**config.mk**
```make
export PLATFORM = ihp-sg13g2
export DESIGN_NAME = uart_rx_flat
export DESIGN_NICKNAME = d
export VERILOG_FILES = /design/src/rtl/uart_rx_if.sv /design/src/rtl/uart_rx.sv /design/src/flat_wrapper.sv
export SDC_FILE = /design/constraint.sdc
export NUM_CORES = 1
export LEC_CHECK = 0
export BUFFER_PORTS_ARGS = -buffer_cell sg13g2_buf_2
export CAP_MARGIN = 15
export CORE_AREA = 20 20 92 95
export CTS_CLUSTER_DIAMETER = 100
export DETAILED_ROUTE_END_ITERATION = 8
export DIE_AREA = 0 0 112 115
export PLACE_DENSITY = 0.89
export SYNTH_ARGS = -nofsm -noshare
export SYNTH_HDL_FRONTEND = slang
export SYNTH_SLANG_ARGS = --single-unit
```
**constraint.sdc**
```tcl
create_clock -name clk -period 1.3 [get_ports clk]
set_clock_uncertainty 0.15 [all_clocks]
set_input_delay 0.065 -clock clk [delete_from_list [all_inputs] [get_ports clk]]
set_output_delay 0.065 -clock clk [all_outputs]
set_load 0.03 [all_outputs]
```
**src/rtl/uart_rx_if.sv**
```systemverilog
// Receive-side bus of uart_rx: received byte, its strobe and the error pulses.
// parity_err exists only when UART_RX_PARITY_EN is defined.
interface uart_rx_if;
  logic [7:0] uart_data;
  logic       uart_data_stb;
  logic       frame_err;
`ifdef UART_RX_PARITY_EN
  logic       parity_err;
`endif

`ifdef UART_RX_PARITY_EN
  modport master (output uart_data, output uart_data_stb, output frame_err, output parity_err);
  modport slave  (input  uart_data, input  uart_data_stb, input  frame_err, input  parity_err);
`else
  modport master (output uart_data, output uart_data_stb, output frame_err);
  modport slave  (input  uart_data, input  uart_data_stb, input  frame_err);
`endif
endinterface

```
**src/rtl/uart_rx.sv**
```systemverilog
// 8N1 UART receiver with 2-flop synchronizer and mid-bit sampling.
// Optional even parity (8E1) when UART_RX_PARITY_EN is defined.
//
// state    | meaning
// S_IDLE   | line idle, waiting for a 1->0 edge of rx_s
// S_START  | timing to the middle of the start bit, rejects glitches
// S_DATA   | sampling 8 data bits LSB first
// S_PARITY | sampling the even-parity bit (parity builds only)
// S_STOP   | sampling the stop bit, publishing byte or error
// S_BREAK  | line held low after a framing error, waiting for high
module uart_rx #(
  parameter int CLKS_PER_BIT = 104
) (
  input  logic      clk,
  input  logic      rst,
  input  logic      rx,
  uart_rx_if.master bus
);

  localparam int TW = $clog2(CLKS_PER_BIT);
  localparam logic [TW-1:0] HALF_TC = TW'(CLKS_PER_BIT / 2 - 1);
  localparam logic [TW-1:0] FULL_TC = TW'(CLKS_PER_BIT - 1);

  localparam logic [2:0] S_IDLE   = 3'd0;
  localparam logic [2:0] S_START  = 3'd1;
  localparam logic [2:0] S_DATA   = 3'd2;
  localparam logic [2:0] S_PARITY = 3'd3;
  localparam logic [2:0] S_STOP   = 3'd4;
  localparam logic [2:0] S_BREAK  = 3'd5;

  logic          rx_meta;
  logic          rx_s;
  logic          rx_s_d;
  logic [2:0]    state;
  logic [TW-1:0] bit_timer;
  logic [2:0]    bit_cnt;
  logic [7:0]    shift_reg;
  logic          half_tc;
  logic          full_tc;
`ifdef UART_RX_PARITY_EN
  logic          parity_bad;
`endif

  assign half_tc = (bit_timer == HALF_TC);
  assign full_tc = (bit_timer == FULL_TC);

  // Synchronizer resets to the idle level so reset release never looks like a start edge.
  always_ff @(posedge clk or negedge rst) begin
    if (!rst) begin
      rx_meta <= 1'b1;
      rx_s    <= 1'b1;
      rx_s_d  <= 1'b1;
    end else begin
      rx_meta <= rx;
      rx_s    <= rx_meta;
      rx_s_d  <= rx_s;
    end
  end

  always_ff @(posedge clk or negedge rst) begin
    if (!rst) begin
      state             <= S_IDLE;
      bit_timer         <= '0;
      bit_cnt           <= '0;
      shift_reg         <= '0;
      bus.uart_data     <= '0;
      bus.uart_data_stb <= 1'b0;
      bus.frame_err     <= 1'b0;
`ifdef UART_RX_PARITY_EN
      bus.parity_err    <= 1'b0;
      parity_bad        <= 1'b0;
`endif
    end else begin
      bus.uart_data_stb <= 1'b0;
      bus.frame_err     <= 1'b0;
`ifdef UART_RX_PARITY_EN
      bus.parity_err    <= 1'b0;
`endif
      case (state)
        S_IDLE: begin
          bit_timer <= '0;
          bit_cnt   <= '0;
          if (rx_s_d && !rx_s)
            state <= S_START;
        end

        S_START: begin
          if (half_tc) begin
            bit_timer <= '0;
            state     <= rx_s ? S_IDLE : S_DATA;
          end else begin
            bit_timer <= bit_timer + TW'(1);
          end
        end

        S_DATA: begin
          if (full_tc) begin
            bit_timer <= '0;
            shift_reg <= {rx_s, shift_reg[7:1]};
            bit_cnt   <= bit_cnt + 3'd1;
            if (bit_cnt == 3'd7) begin
`ifdef UART_RX_PARITY_EN
              state <= S_PARITY;
`else
              state <= S_STOP;
`endif
            end
          end else begin
            bit_timer <= bit_timer + TW'(1);
          end
        end

`ifdef UART_RX_PARITY_EN
        S_PARITY: begin
          if (full_tc) begin
            bit_timer  <= '0;
            parity_bad <= rx_s ^ (^shift_reg);
            state      <= S_STOP;
          end else begin
            bit_timer <= bit_timer + TW'(1);
          end
        end
`endif

        S_STOP: begin
          if (full_tc) begin
            bit_timer <= '0;
            // A low stop bit outranks a parity mismatch.
            if (!rx_s) begin
              bus.frame_err <= 1'b1;
              state         <= S_BREAK;
`ifdef UART_RX_PARITY_EN
            end else if (parity_bad) begin
              bus.parity_err <= 1'b1;
              state          <= S_IDLE;
`endif
            end else begin
              bus.uart_data     <= shift_reg;
              bus.uart_data_stb <= 1'b1;
              state             <= S_IDLE;
            end
          end else begin
            bit_timer <= bit_timer + TW'(1);
          end
        end

        S_BREAK: begin
          bit_timer <= '0;
          if (rx_s)
            state <= S_IDLE;
        end

        default: state <= S_IDLE;
      endcase
    end
  end

endmodule

```
**src/flat_wrapper.sv**
```systemverilog
// flat-port wrapper written by rule: the top's interface ports become plain ports
module uart_rx_flat 
#(
  parameter int CLKS_PER_BIT = 104
)
  (clk, rst, rx, bus_uart_data, bus_uart_data_stb, bus_frame_err);
  uart_rx_if bus_i ();
  input  logic clk;
  input  logic rst;
  input  logic rx;
  output wire logic [$bits(bus_i.uart_data)-1:0] bus_uart_data;
  output wire logic [$bits(bus_i.uart_data_stb)-1:0] bus_uart_data_stb;
  output wire logic [$bits(bus_i.frame_err)-1:0] bus_frame_err;
  assign bus_uart_data = bus_i.uart_data;
  assign bus_uart_data_stb = bus_i.uart_data_stb;
  assign bus_frame_err = bus_i.frame_err;
  uart_rx #(.CLKS_PER_BIT(CLKS_PER_BIT)) u_core (.clk(clk), .rst(rst), .rx(rx), .bus(bus_i));
endmodule
```
**Word level (Yosys, flattened, before mapping)**

Index checks and enable logic that the tools add are counted.

- Shift operators: 0
- Multiply operators: 0
- Reduce and logical (&&, ||, !) cells: 11
- Div/mod/pow operators: 0
- Bitwise operators: 0
- Multiplexer cells: 20
- Equality and inequality tests: 13
- Order comparisons: 0
- $add $sub $neg: 2

Operators by type and width:

| cell | number |
|---|---|
| $mux 3 | 8 |
| $pmux 7 s3 | 1 |
| $pmux 3 s5 | 1 |
| $mux 7 | 2 |
| $ne 2x1->1 const B | 6 |
| $eq 3x3->1 const B | 3 |
| $add 7x1->7 const B | 1 |
| $eq 7x6->1 const B | 1 |
| $eq 7x7->1 const B | 1 |
| $mux 1 | 6 |
| $pmux 3 s2 | 1 |
| $reduce_and 6->1 | 1 |
| $reduce_and 2->1 | 2 |
| $reduce_or 2->1 | 2 |
| $add 3x1->3 const B | 1 |
| $eq 3x1->1 const B | 1 |
| $eq 3x2->1 const B | 1 |
| $logic_not 3->1 | 1 |
| $reduce_and 3->1 | 1 |
| $reduce_bool 3->1 | 1 |
| $mux 2 | 1 |
| $reduce_bool 2->1 | 1 |
| $logic_and 1x1->1 | 1 |
| $logic_not 1->1 | 1 |

- Memories kept: 0
- Memory bits (read-only): 0
- Output and inout port bits: 10
- RAM bits: 0
- Bits in latches: 0
- Flip-flop bits (word level): 34

**Logic depth before layout (Yosys ltp)**

Gate-level depths: netlist of run 1.

- Word-level depth: 4
- Gate-level depth with buffers: 6

**Least setup slack after synthesis of run 1**

Ideal clock, no wire load.

- Path type: flip-flop to flip-flop
- Start: register u_core.state[0]
- End: register u_core.bit_timer[6]
- Required time: 1.026 ns
- Buffers on the path: 1
- Stages on the path, launching flop included: 7
- Slack: 0.113 ns
- Arrival time: 0.913 ns
- Path through: dfrbpq_1 > buf_8 > o21ai_1 > and4_2 > nand4_1 > xor2_1 > a21oi_1

- Cells in the longest elaborated chain, start to end: 3

Ends and longest elaborated chain:

| element | RTL line | RTL |
|---|---|---|
| start, declared | uart_rx.sv:34 | `logic [2:0] state;` |
| start signal, assigned | uart_rx.sv:90 | `state <= rx_s ? S_IDLE : S_DATA;` |
| $eq 3x3->1, or another cell as far along | uart_rx.sv:79 | `case (state)` |
| $reduce_or 2->1 (no source line) | - |  |
| $pmux 7 s3 / $reduce_bool 3->1 (equally long branches) | - |  |
| end signal, assigned | uart_rx.sv:92 | `bit_timer <= bit_timer + TW'(1);` |
| end signal, assigned | uart_rx.sv:109 | `bit_timer <= bit_timer + TW'(1);` |
| end signal, assigned | uart_rx.sv:143 | `bit_timer <= bit_timer + TW'(1);` |
| end, declared | uart_rx.sv:35 | `logic [TW-1:0] bit_timer;` |

Parallel ways exist; a longest one is shown, timed or not.
A chain may end at the register's enable or synchronous reset.

**Worst setup path in the final report of run 1**

- Start: register u_core.state[2]
- End: register u_core.state[0]

- Cells in the longest elaborated chain, start to end: 3

Ends and longest elaborated chain:

| element | RTL line |
|---|---|
| $eq 3x3->1, or another cell as far along | uart_rx.sv:79 |
| $ne 2x1->1 (no source line) | - |
| $reduce_and 6->1 (no source line) | - |

Parallel ways exist; a longest one is shown, timed or not.

==> results of run 1 <==
==> Yosys cell counts <==
master | n | share of area, %
dfrbpq_1 | 34 | 58
mux2_1 | 16 | 10
nor2_1 | 11 | 2.8
o21ai_1 | 10 | 3.2
a21oi_1 | 9 | 2.8
nand2_1 | 6 | 1.5
nand2b_1 | 6 | 1.9
nand3_1 | 6 | 1.9
nor2b_1 | 5 | 1.6
or2_1 | 5 | 1.6
inv_1 | 4 | 0.76
nor3_1 | 3 | 0.95
xor2_1 | 3 | 1.5
a21o_1 | 2 | 0.89
a22oi_1 | 2 | 0.76
and3_1 | 2 | 0.89
buf_4 | 2 | 1.0
nand3b_1 | 2 | 0.89
nand4_1 | 2 | 0.76
xnor2_1 | 2 | 1.0
and2_1 | 1 | 0.32
and4_1 | 1 | 0.51
and4_2 | 1 | 0.57
buf_1 | 1 | 0.25
buf_2 | 1 | 0.32
buf_8 | 1 | 0.82
nand2_2 | 1 | 0.38
nand2b_2 | 1 | 0.51
nor3_2 | 1 | 0.57
nor4_1 | 1 | 0.38
or3_2 | 1 | 0.51
==> power breakdown <==
part | internal [mW] | switching [mW] | total, mW
Combinational | 0.0633 | 0.112 | 0.175
Sequential | 1.45 | 0.0256 | 1.48
Clock | 0.267 | 0.237 | 0.504
Total | 1.78 | 0.375 | 2.16
==> cells by family (layout without fill, tap and decap cells) <==
logic type      count (synthesis)  after routing
buf+inv                         9             59
simple gates                   56             56
compound gates                 23             23
mux                            16             16
flops                          34             34
xor+xnor                        5              5
==> stage by stage <==
stage                     utilization (%)  cell area [µm²]  worst slack, ps  cells  hold WS [ps]
after floorplan                         -             2870              113    143         -34.2
after global placement               59.8             3070             54.4    172          23.3
after detailed placement             59.8             3070            -25.3    172          26.2
after CTS                            63.8             3280             20.4    190          46.7
after global routing                 64.5             3310            -45.2    193          51.9
final                                64.5             3310            -10.2    193          43.4
==> worst max-delay path by stage <==
stage	from	end	cells past startpoint
3_5_place_dp	u_core.bit_timer[6]	u_core.state[2]	5
5_1_grt	u_core.state[2]	u_core.state[0]	6
3_3_place_gp	u_core.bit_timer[2]	u_core.state[1]	6
6_report	u_core.state[2]	u_core.state[0]	6
2_1_floorplan	u_core.state[0]	u_core.bit_timer[6]	6
4_1_cts	u_core.bit_timer[6]	u_core.shift_reg[1]	5
==> repair_timing <==
item / 4_1_cts / 5_1_grt
endpoints found under the setup margin: 10 / 25
gates resized for setup: 0 / 5
setup buffers: 1 / 3
pin swaps: 1 / 6
endpoints found under the hold margin: 5 / 0
hold buffers: 2 / 0
==> layer usage <==
layer   part of all wire [%]  vias up  wire length (µm)
Metal1                     -      621                 -
Metal4                   5.4        0               249
Metal3                    38       52              1740
Metal2                    57      530              2610
Metal5                     0        -                 0
==> final cells by class <==
type / instances / area [µm²] / area share [%]
Clock buffer: 9 / 131 / 3.94
Inverter: 4 / 21.8 / 0.657
Clock inverter: 6 / 32.7 / 0.985
Timing Repair Buffer: 40 / 348 / 10.5
Sequential cell: 34 / 1670 / 50.4
Multi-Input combinational cell: 100 / 1110 / 33.6
==> reports/results.tsv, run 1 <==
metric	value	unit
status	finished, violations left	
violated checks	negative setup slack	
TritonCTS Buffers	9	
Max Cap Violations	0	
crit path kind	reg2reg	
Worst Path Arrival	1270	ps
core area	5140	µm²
gr busiest metal	Metal2	
n_taps	0	
number of remaining DRC errors	0	
RePlAce Congestion	0.470	
vias per cell	6.23	
leak pwr	132	nW
r2r endpoint	u_core.state[0]	
hold crit path type	reg2reg	
DP Wirelength	3430	µm
DRT Wirelength	4600	µm
FF-to-FF path depth	6	
hold path depth	0	
Fin Setup TNS	-10.2	ps
Area growth, synth to finish	15.6	%
Filler cells	247	
die area	12900	µm²
most frequent cells in the layout	32 x dfrbpq_1, 22 x buf_1, 16 x mux2_1	
first-pass GRT wire length	7390	µm
layout net count	192	
chip width	112	µm
#FFs+latches synth	34	
CTS tree	built	
Slowest-stage cell, CP	dfrbpq_1	
drt wl/cell	23.8	µm
Cell Pwr Density	651	nW/µm²
H-tree levels	3	
largest family of logic cells by synthesized area	simple AND/OR/NAND/NOR gates	
Unique masters post-synth	31	
pins over their fanout limit	0	
CP delay by family, top	compound AO/OA/AOI/OAI gates	
Slew Viols, Final	0	
worst r2r src	u_core.state[2]	
Tcrit/Tclk final	101	%
register area share after synthesis	58.1	%
Syn Inst Count	143	
# IOs	13	
Setup WS post-layout	-10.2	ps
CP max FO	7	
worst-margin pin slew	250	ps
Worst path max stage delay	240	ps
initial core utilization	55.8	%
Peak VDD IR	4.31	mV
Syn. warnings	1	
WP data required	1260	ps
crit path cell chain	buf_2 > nand2b_1 > a21oi_1 > a22oi_1 > nand3_1 > a21o_1	
largest net degree at the start of global routing	9	
total power	2.16	mW
Max clock buf depth	2	
register-to-register setup slack	-10	ps
vias in the first global route	1178	
Root Buffer	buf_4	
DRT iter0 DRCs	95	
post-synthesis compound-gate area fraction	7.65	%
crit path time final	1310	ps
PortBufs	12	
Clock Sink Count	34	
mux cell area share after synthesis	10.1	%
num rows	19	
drt pass-1 iters	4	
Worst slew margin	90.0	%
Vias	1203	
Worst Setup End Kind	register	
Ant. Diodes	0	
Tot GR Track Use	5.40	%
grt Metal2 use	15.9	%
initial antenna violation count	0	
Startpoint Class	register	
FMAX	763	MHz
Syn Area/Cell	20.1	µm²
commonest non-fill, non-tap cell in the layout	dfrbpq_1	
Worst Hold End	u_core.rx_s	
Hold Startpoint	u_core.rx_meta	
GRT Residual Overflow	0	
syn nets	146	
fraction of layout cells with a size suffix above 1	16.6	%
XOR/XNOR Fraction of Synth Area	2.53	%
Worst-path clk slew	40	ps
remaining antenna violation count	0	
grt Metal3 use	7.10	%
Metal4 GRT Util	0	%
# setup viols final	1	
Fin. Hold Viols	0	
Bufs and invs on worst path	1	
Synth Cell Area	2870	µm²
latest clock arrival within the worst-skew pair	220	ps
die height	115	µm
simple-gate share of the synthesized area	18.5	%
No activity file was read; power rests on OpenSTA's default activity.
==> inputs of run 2 (changes only) <==
--- a/config.mk
+++ b/config.mk
@@ -8,10 +8,12 @@
 export BUFFER_PORTS_ARGS = -buffer_cell sg13g2_buf_2
 export CAP_MARGIN = 15
 export CORE_AREA = 20 20 92 95
+export CTS_BUF_LIST = sg13g2_buf_16
 export CTS_CLUSTER_DIAMETER = 100
 export DETAILED_ROUTE_END_ITERATION = 8
 export DIE_AREA = 0 0 112 115
 export PLACE_DENSITY = 0.89
+export SKIP_LAST_GASP = 1
 export SYNTH_ARGS = -nofsm -noshare
 export SYNTH_HDL_FRONTEND = slang
 export SYNTH_SLANG_ARGS = --single-unit
==> run 2 against run 1 <==
Net effect: the flow now finishes without violations; final area rose by 9.3%; via count rose by 1.0%; sequential share of layout area fell by 4.2 points; core utilization rose by 6.0 points; worst hold slack got worse by 1.6 ps; first-iteration DRC count fell by 29%; clock power rose to 2.7 times the previous value.
==> reports/results.tsv, run 2 (same netlist as run 1, synthesis figures left out) <==
metric	value	unit
status	completed	
DRT Wirelength	4730	µm
first-pass GRT wire length	7570	µm
Clock Sink Count	34	
Flop pwr share	49.0	%
Worst Path Arrival	1180	ps
Clk pwr share	45.3	%
number of remaining DRC errors	0	
Hold Startpoint	u_core.rx_meta	
Tcrit/Tclk final	99.4	%
Worst Setup End Kind	register	
initial core utilization	55.8	%
Cell Area, Placed	3070	µm²
leak pwr	123	nW
drt wl/cell	24.2	µm
crit path kind	reg2reg	
hold path depth	0	
Fin Setup TNS	0	ps
Root Buffer	buf_16	
layout net count	194	
most frequent cells in the layout	31 x dfrbpq_1, 24 x buf_1, 16 x mux2_1	
CP max FO	6	
Filler cells	226	
GRT Residual Overflow	0	
sw power	0.495	mW
# setup viols final	0	
pins over their fanout limit	0	
remaining antenna violation count	0	
# IOs	13	
commonest non-fill, non-tap cell in the layout	dfrbpq_1	
die area	12900	µm²
PortBufs	12	
Startpoint Class	register	
drt pass-1 iters	4	
WP data required	1190	ps
CTS tree	built	
crit path cell chain	buf_1 > nand2b_1 > a21oi_1 > a22oi_1 > and3_1 > a21o_1	
Fin. Hold Viols	0	
vias in the first global route	1193	
fin cells	195	
Slowest-stage cell, CP	dfrbpq_1	
initial antenna violation count	0	
Worst slew margin	89.6	%
Peak VDD IR	4.50	mV
die height	115	µm
latest clock arrival within the worst-skew pair	160	ps
unrepaired setup endpoints after global routing	true	
Cell Pwr Density	838	nW/µm²
core area	5140	µm²
Worst path max stage delay	240	ps
largest net degree at the start of global routing	9	
n_taps	0	
worst r2r src	u_core.state[0]	
H-tree levels	3	
DRT iter0 DRCs	67	
DP Wirelength	3430	µm
r2r endpoint	u_core.state[0]	
vias per cell	6.23	
crit path time final	1290	ps
num rows	19	
total power	3.04	mW
Ant. Diodes	0	
Power Internal	2.54	mW
final instance area	3620	µm²
Slew Viols, Final	0	
Worst-path clk slew	20	ps
TritonCTS Buffers	9	
Inst Count DP	172	
hold crit path type	reg2reg	
Max Cap Violations	0	
Area growth, synth to finish	26.2	%
fraction of layout cells with a size suffix above 1	17.4	%
RePlAce Congestion	0.470	
Gate power share	5.7	%
FMAX	774	MHz
Tot GR Track Use	5.58	%
Max clock buf depth	2	
Vias	1215	
register-to-register setup slack	8	ps
worst-margin pin slew	261	ps
FF-to-FF path depth	6	
switching power share of the total	16.3	%
Worst Hold End	u_core.rx_s	
Min Hold Slack	41.8	ps
chip width	112	µm
run 2: worst max-delay path by stage:
| stage | start | endpoint | slack (ps) | cells after the start |
|---|---|---|---|---|
| 5_1_grt | u_core.state[2] | u_core.state[0] | -30 | 6 |
| 2_1_floorplan | u_core.state[0] | u_core.bit_timer[6] | 110 | 6 |
| 6_report | u_core.state[0] | u_core.state[0] | 8 | 6 |
| 3_3_place_gp | u_core.bit_timer[2] | u_core.state[1] | 50 | 6 |
| 3_5_place_dp | u_core.bit_timer[6] | u_core.state[2] | -30 | 5 |
| 4_1_cts | u_core.bit_timer[6] | u_core.bit_cnt[2] | 10 | 6 |
run 2: metal layers:
layer	vias up	track usage, %	routed length (µm)
Metal1	624	-	-
Metal5	-	0	0
Metal4	0	0	236
Metal3	52	7.47	1810
Metal2	539	16.2	2680
run 2: cell type report:
class | instances | area (µm²) | share of cell area [%]
Multi-Input combinational cell | 100 | 1120 | 30.8
Sequential cell | 34 | 1670 | 46.1
Clock inverter | 6 | 32.7 | 0.902
Clock buffer | 9 | 408 | 11.3
Inverter | 4 | 21.8 | 0.601
Timing Repair Buffer | 42 | 372 | 10.3
run 2: metrics by stage:
stage | utilization, % | worst slack (ps)
2_1_floorplan | - | 113
3_3_place_gp | 59.8 | 54.4
3_5_place_dp | 59.8 | -25.3
4_1_cts | 68.8 | 13.7
5_1_grt | 70.5 | -31.0
6_report | 70.5 | 7.70
run 2: timing repair:
item,4_1_cts,5_1_grt
gates resized for setup,0,8
endpoints found under the hold margin,1,1
setup endpoints to repair,9,25
hold buffers,1,1
pin swaps,1,6
setup buffers,1,5
run 2: worst max-delay path: cells and delay by family (launching register included):
kind | cells | cell delay, ps
AND/OR/NAND/NOR | 2 | 240
flip-flops | 1 | 240
buffers and inverters | 1 | 160
AO/OA/AOI/OAI | 3 | 380
run 2: power groups by stage:
stage | clock, mW | combinational (mW) | sequential, mW
after floorplan | 0 | 0.129 | 1.48
after global placement | 0 | 0.151 | 1.49
after detailed placement | 0 | 0.162 | 1.49
after CTS | 1.39 | 0.164 | 1.48
after global routing | 1.43 | 0.193 | 1.49
final | 1.37 | 0.174 | 1.49
==> inputs of run 3 (changes only) <==
--- a/config.mk
+++ b/config.mk
@@ -12,7 +12,7 @@
 export CTS_CLUSTER_DIAMETER = 100
 export DETAILED_ROUTE_END_ITERATION = 8
 export DIE_AREA = 0 0 112 115
-export PLACE_DENSITY = 0.89
+export PLACE_DENSITY_LB_ADDON = 0.12
 export SKIP_LAST_GASP = 1
 export SYNTH_ARGS = -nofsm -noshare
 export SYNTH_HDL_FRONTEND = slang
==> constraint.sdc (replaced) <==
create_clock -name clk -period 1.28 [get_ports clk]
set_clock_uncertainty 0.15 [all_clocks]
set_input_delay 0.064 -clock clk [delete_from_list [all_inputs] [get_ports clk]]
set_output_delay 0.064 -clock clk [all_outputs]
set_load 0.03 [all_outputs]
==> run 3 against run 2 <==
Net effect: non-clock buffer count up 6; global-route usage about the same; highest routed layer unchanged; core utilization up 0.88 points; sequential share of layout area down 0.72 points; critical path depth down 1; critical path type unchanged.
==> reports/results.tsv, run 3 (same netlist as run 1, synthesis figures left out) <==
metric	value	unit
latest clock arrival within the worst-skew pair	160	ps
Vias	1235	
Max Cap Violations	0	
DRT Wirelength	4770	µm
die height	115	µm
first-pass GRT wire length	7550	µm
die area	12900	µm²
Cell Pwr Density	849	nW/µm²
TritonCTS Buffers	9	
Startpoint Class	register	
most frequent cells in the layout	34 x dfrbpq_1, 30 x buf_1, 16 x mux2_1	
Register Area	1670	µm²
Worst-path clk slew	20	ps
Root Buffer	buf_16	
Slowest-stage cell, CP	and4_2	
pins over their fanout limit	0	
PortBufs	12	
register-to-register setup slack	40	ps
hold path depth	0	
# setup viols final	0	
DRT iter0 DRCs	126	
chip width	112	µm
CTS tree	built	
FF-to-FF path depth	5	
core area	5140	µm²
vias per cell	6.14	
Worst Path Arrival	1120	ps
Area growth, synth to finish	27.8	%
crit path time final	1240	ps
Worst path max stage delay	230	ps
num rows	19	
commonest non-fill, non-tap cell in the layout	dfrbpq_1	
Fin. Hold Viols	0	
number of remaining DRC errors	0	
hold crit path type	reg2reg	
leak pwr	120	nW
Worst Hold End	u_core.rx_s	
initial core utilization	55.8	%
unrepaired setup endpoints after global routing	true	
Worst slew margin	91.0	%
CP delay by family, top	simple AND/OR/NAND/NOR gates	
status	completed	
FMAX	809	MHz
# IOs	13	
drt pass-1 iters	4	
initial antenna violation count	0	
GRT Residual Overflow	0	
Inst Count DP	177	
worst-margin pin slew	226	ps
footprint of the multi-input gates	1120	µm²
remaining antenna violation count	0	
Ant. Diodes	0	
layout net count	200	
Max clock buf depth	2	
Crit path depth	5	
fin cells	201	
r2r endpoint	u_core.bit_timer[6]	
DP Wirelength	3220	µm
worst r2r src	u_core.state[2]	
Slew Viols, Final	0	
WP data required	1160	ps
Util after Layout	71.4	%
H-tree levels	3	
Tot GR Track Use	5.59	%
vias in the first global route	1186	
Hold Startpoint	u_core.rx_meta	
largest net degree at the start of global routing	9	
Cell Area, Placed	3130	µm²
n_taps	0	
Clock Sink Count	34	
RePlAce Congestion	0.474	
Filler cells	229	
Peak VDD IR	14.4	mV
Tcrit/Tclk final	96.6	%
Worst Setup End Kind	register	
final instance area	3670	µm²
fraction of layout cells with a size suffix above 1	15.4	%
CP max FO	6	
Bufs and invs on worst path	0	
crit path kind	reg2reg	
drt wl/cell	23.7	µm
crit path cell chain	o21ai_1 > and4_2 > nand4_1 > xor2_1 > a21oi_1	
total power	3.11	mW
==> run 3: worst max-delay path by stage <==
stage                                   start                  end  slack, ps
final                         u_core.state[2]  u_core.bit_timer[6]         40
after global routing          u_core.state[0]  u_core.bit_timer[6]        -30
after CTS                 u_core.bit_timer[4]  u_core.shift_reg[0]         10
after detailed placement  u_core.bit_timer[4]  u_core.shift_reg[6]         40
after global placement    u_core.bit_timer[1]  u_core.bit_timer[2]         50
after floorplan               u_core.state[0]  u_core.bit_timer[6]         90
==> run 3: through the flow <==
stage | setup slack (ps) | setup TNS (ps) | hold WS (ps)
after floorplan | 92.8 | 0 | -35.2
after global placement | 54.2 | 0 | 26.2
after detailed placement | 37.1 | 0 | 26.0
after CTS | 13.5 | 0 | 67.0
after global routing | -33.3 | -318 | 70.6
final | 43.6 | 0 | 71.7
==> run 3: repair_timing <==
item,in CTS,in global routing
hold endpoints to repair,3,0
gates resized for setup,0,1
hold buffers,2,0
setup endpoints to repair,0,24
setup buffers,0,7
==> run 3: worst reg2reg max path: stages (launching register included) <==
cell,delay (ps)
dfrbpq_1,210
o21ai_1,150
and4_2,230
nand4_1,150
xor2_1,130
a21oi_1,80
==> run 3: final cells by class <==
cell class,instances,area share [%]
Clock inverter,6,0.891
Timing Repair Buffer,48,11.3
Clock buffer,9,11.1
Inverter,4,0.594
Sequential cell,34,45.4
Multi-Input combinational cell,100,30.6
==> run 3: power by group <==
part	total [mW]	internal (mW)	switching, mW
Combinational	0.181	0.0703	0.111
Clock	1.43	1.03	0.396
Sequential	1.50	1.48	0.0203
==> run 3: per-layer routing <==
layer	wire length (µm)	up-vias	GRT usage (%)
Metal1	-	640	-
Metal5	0	-	0
Metal3	1860	44	7.30
Metal2	2670	551	16.5
Metal4	240	0	0
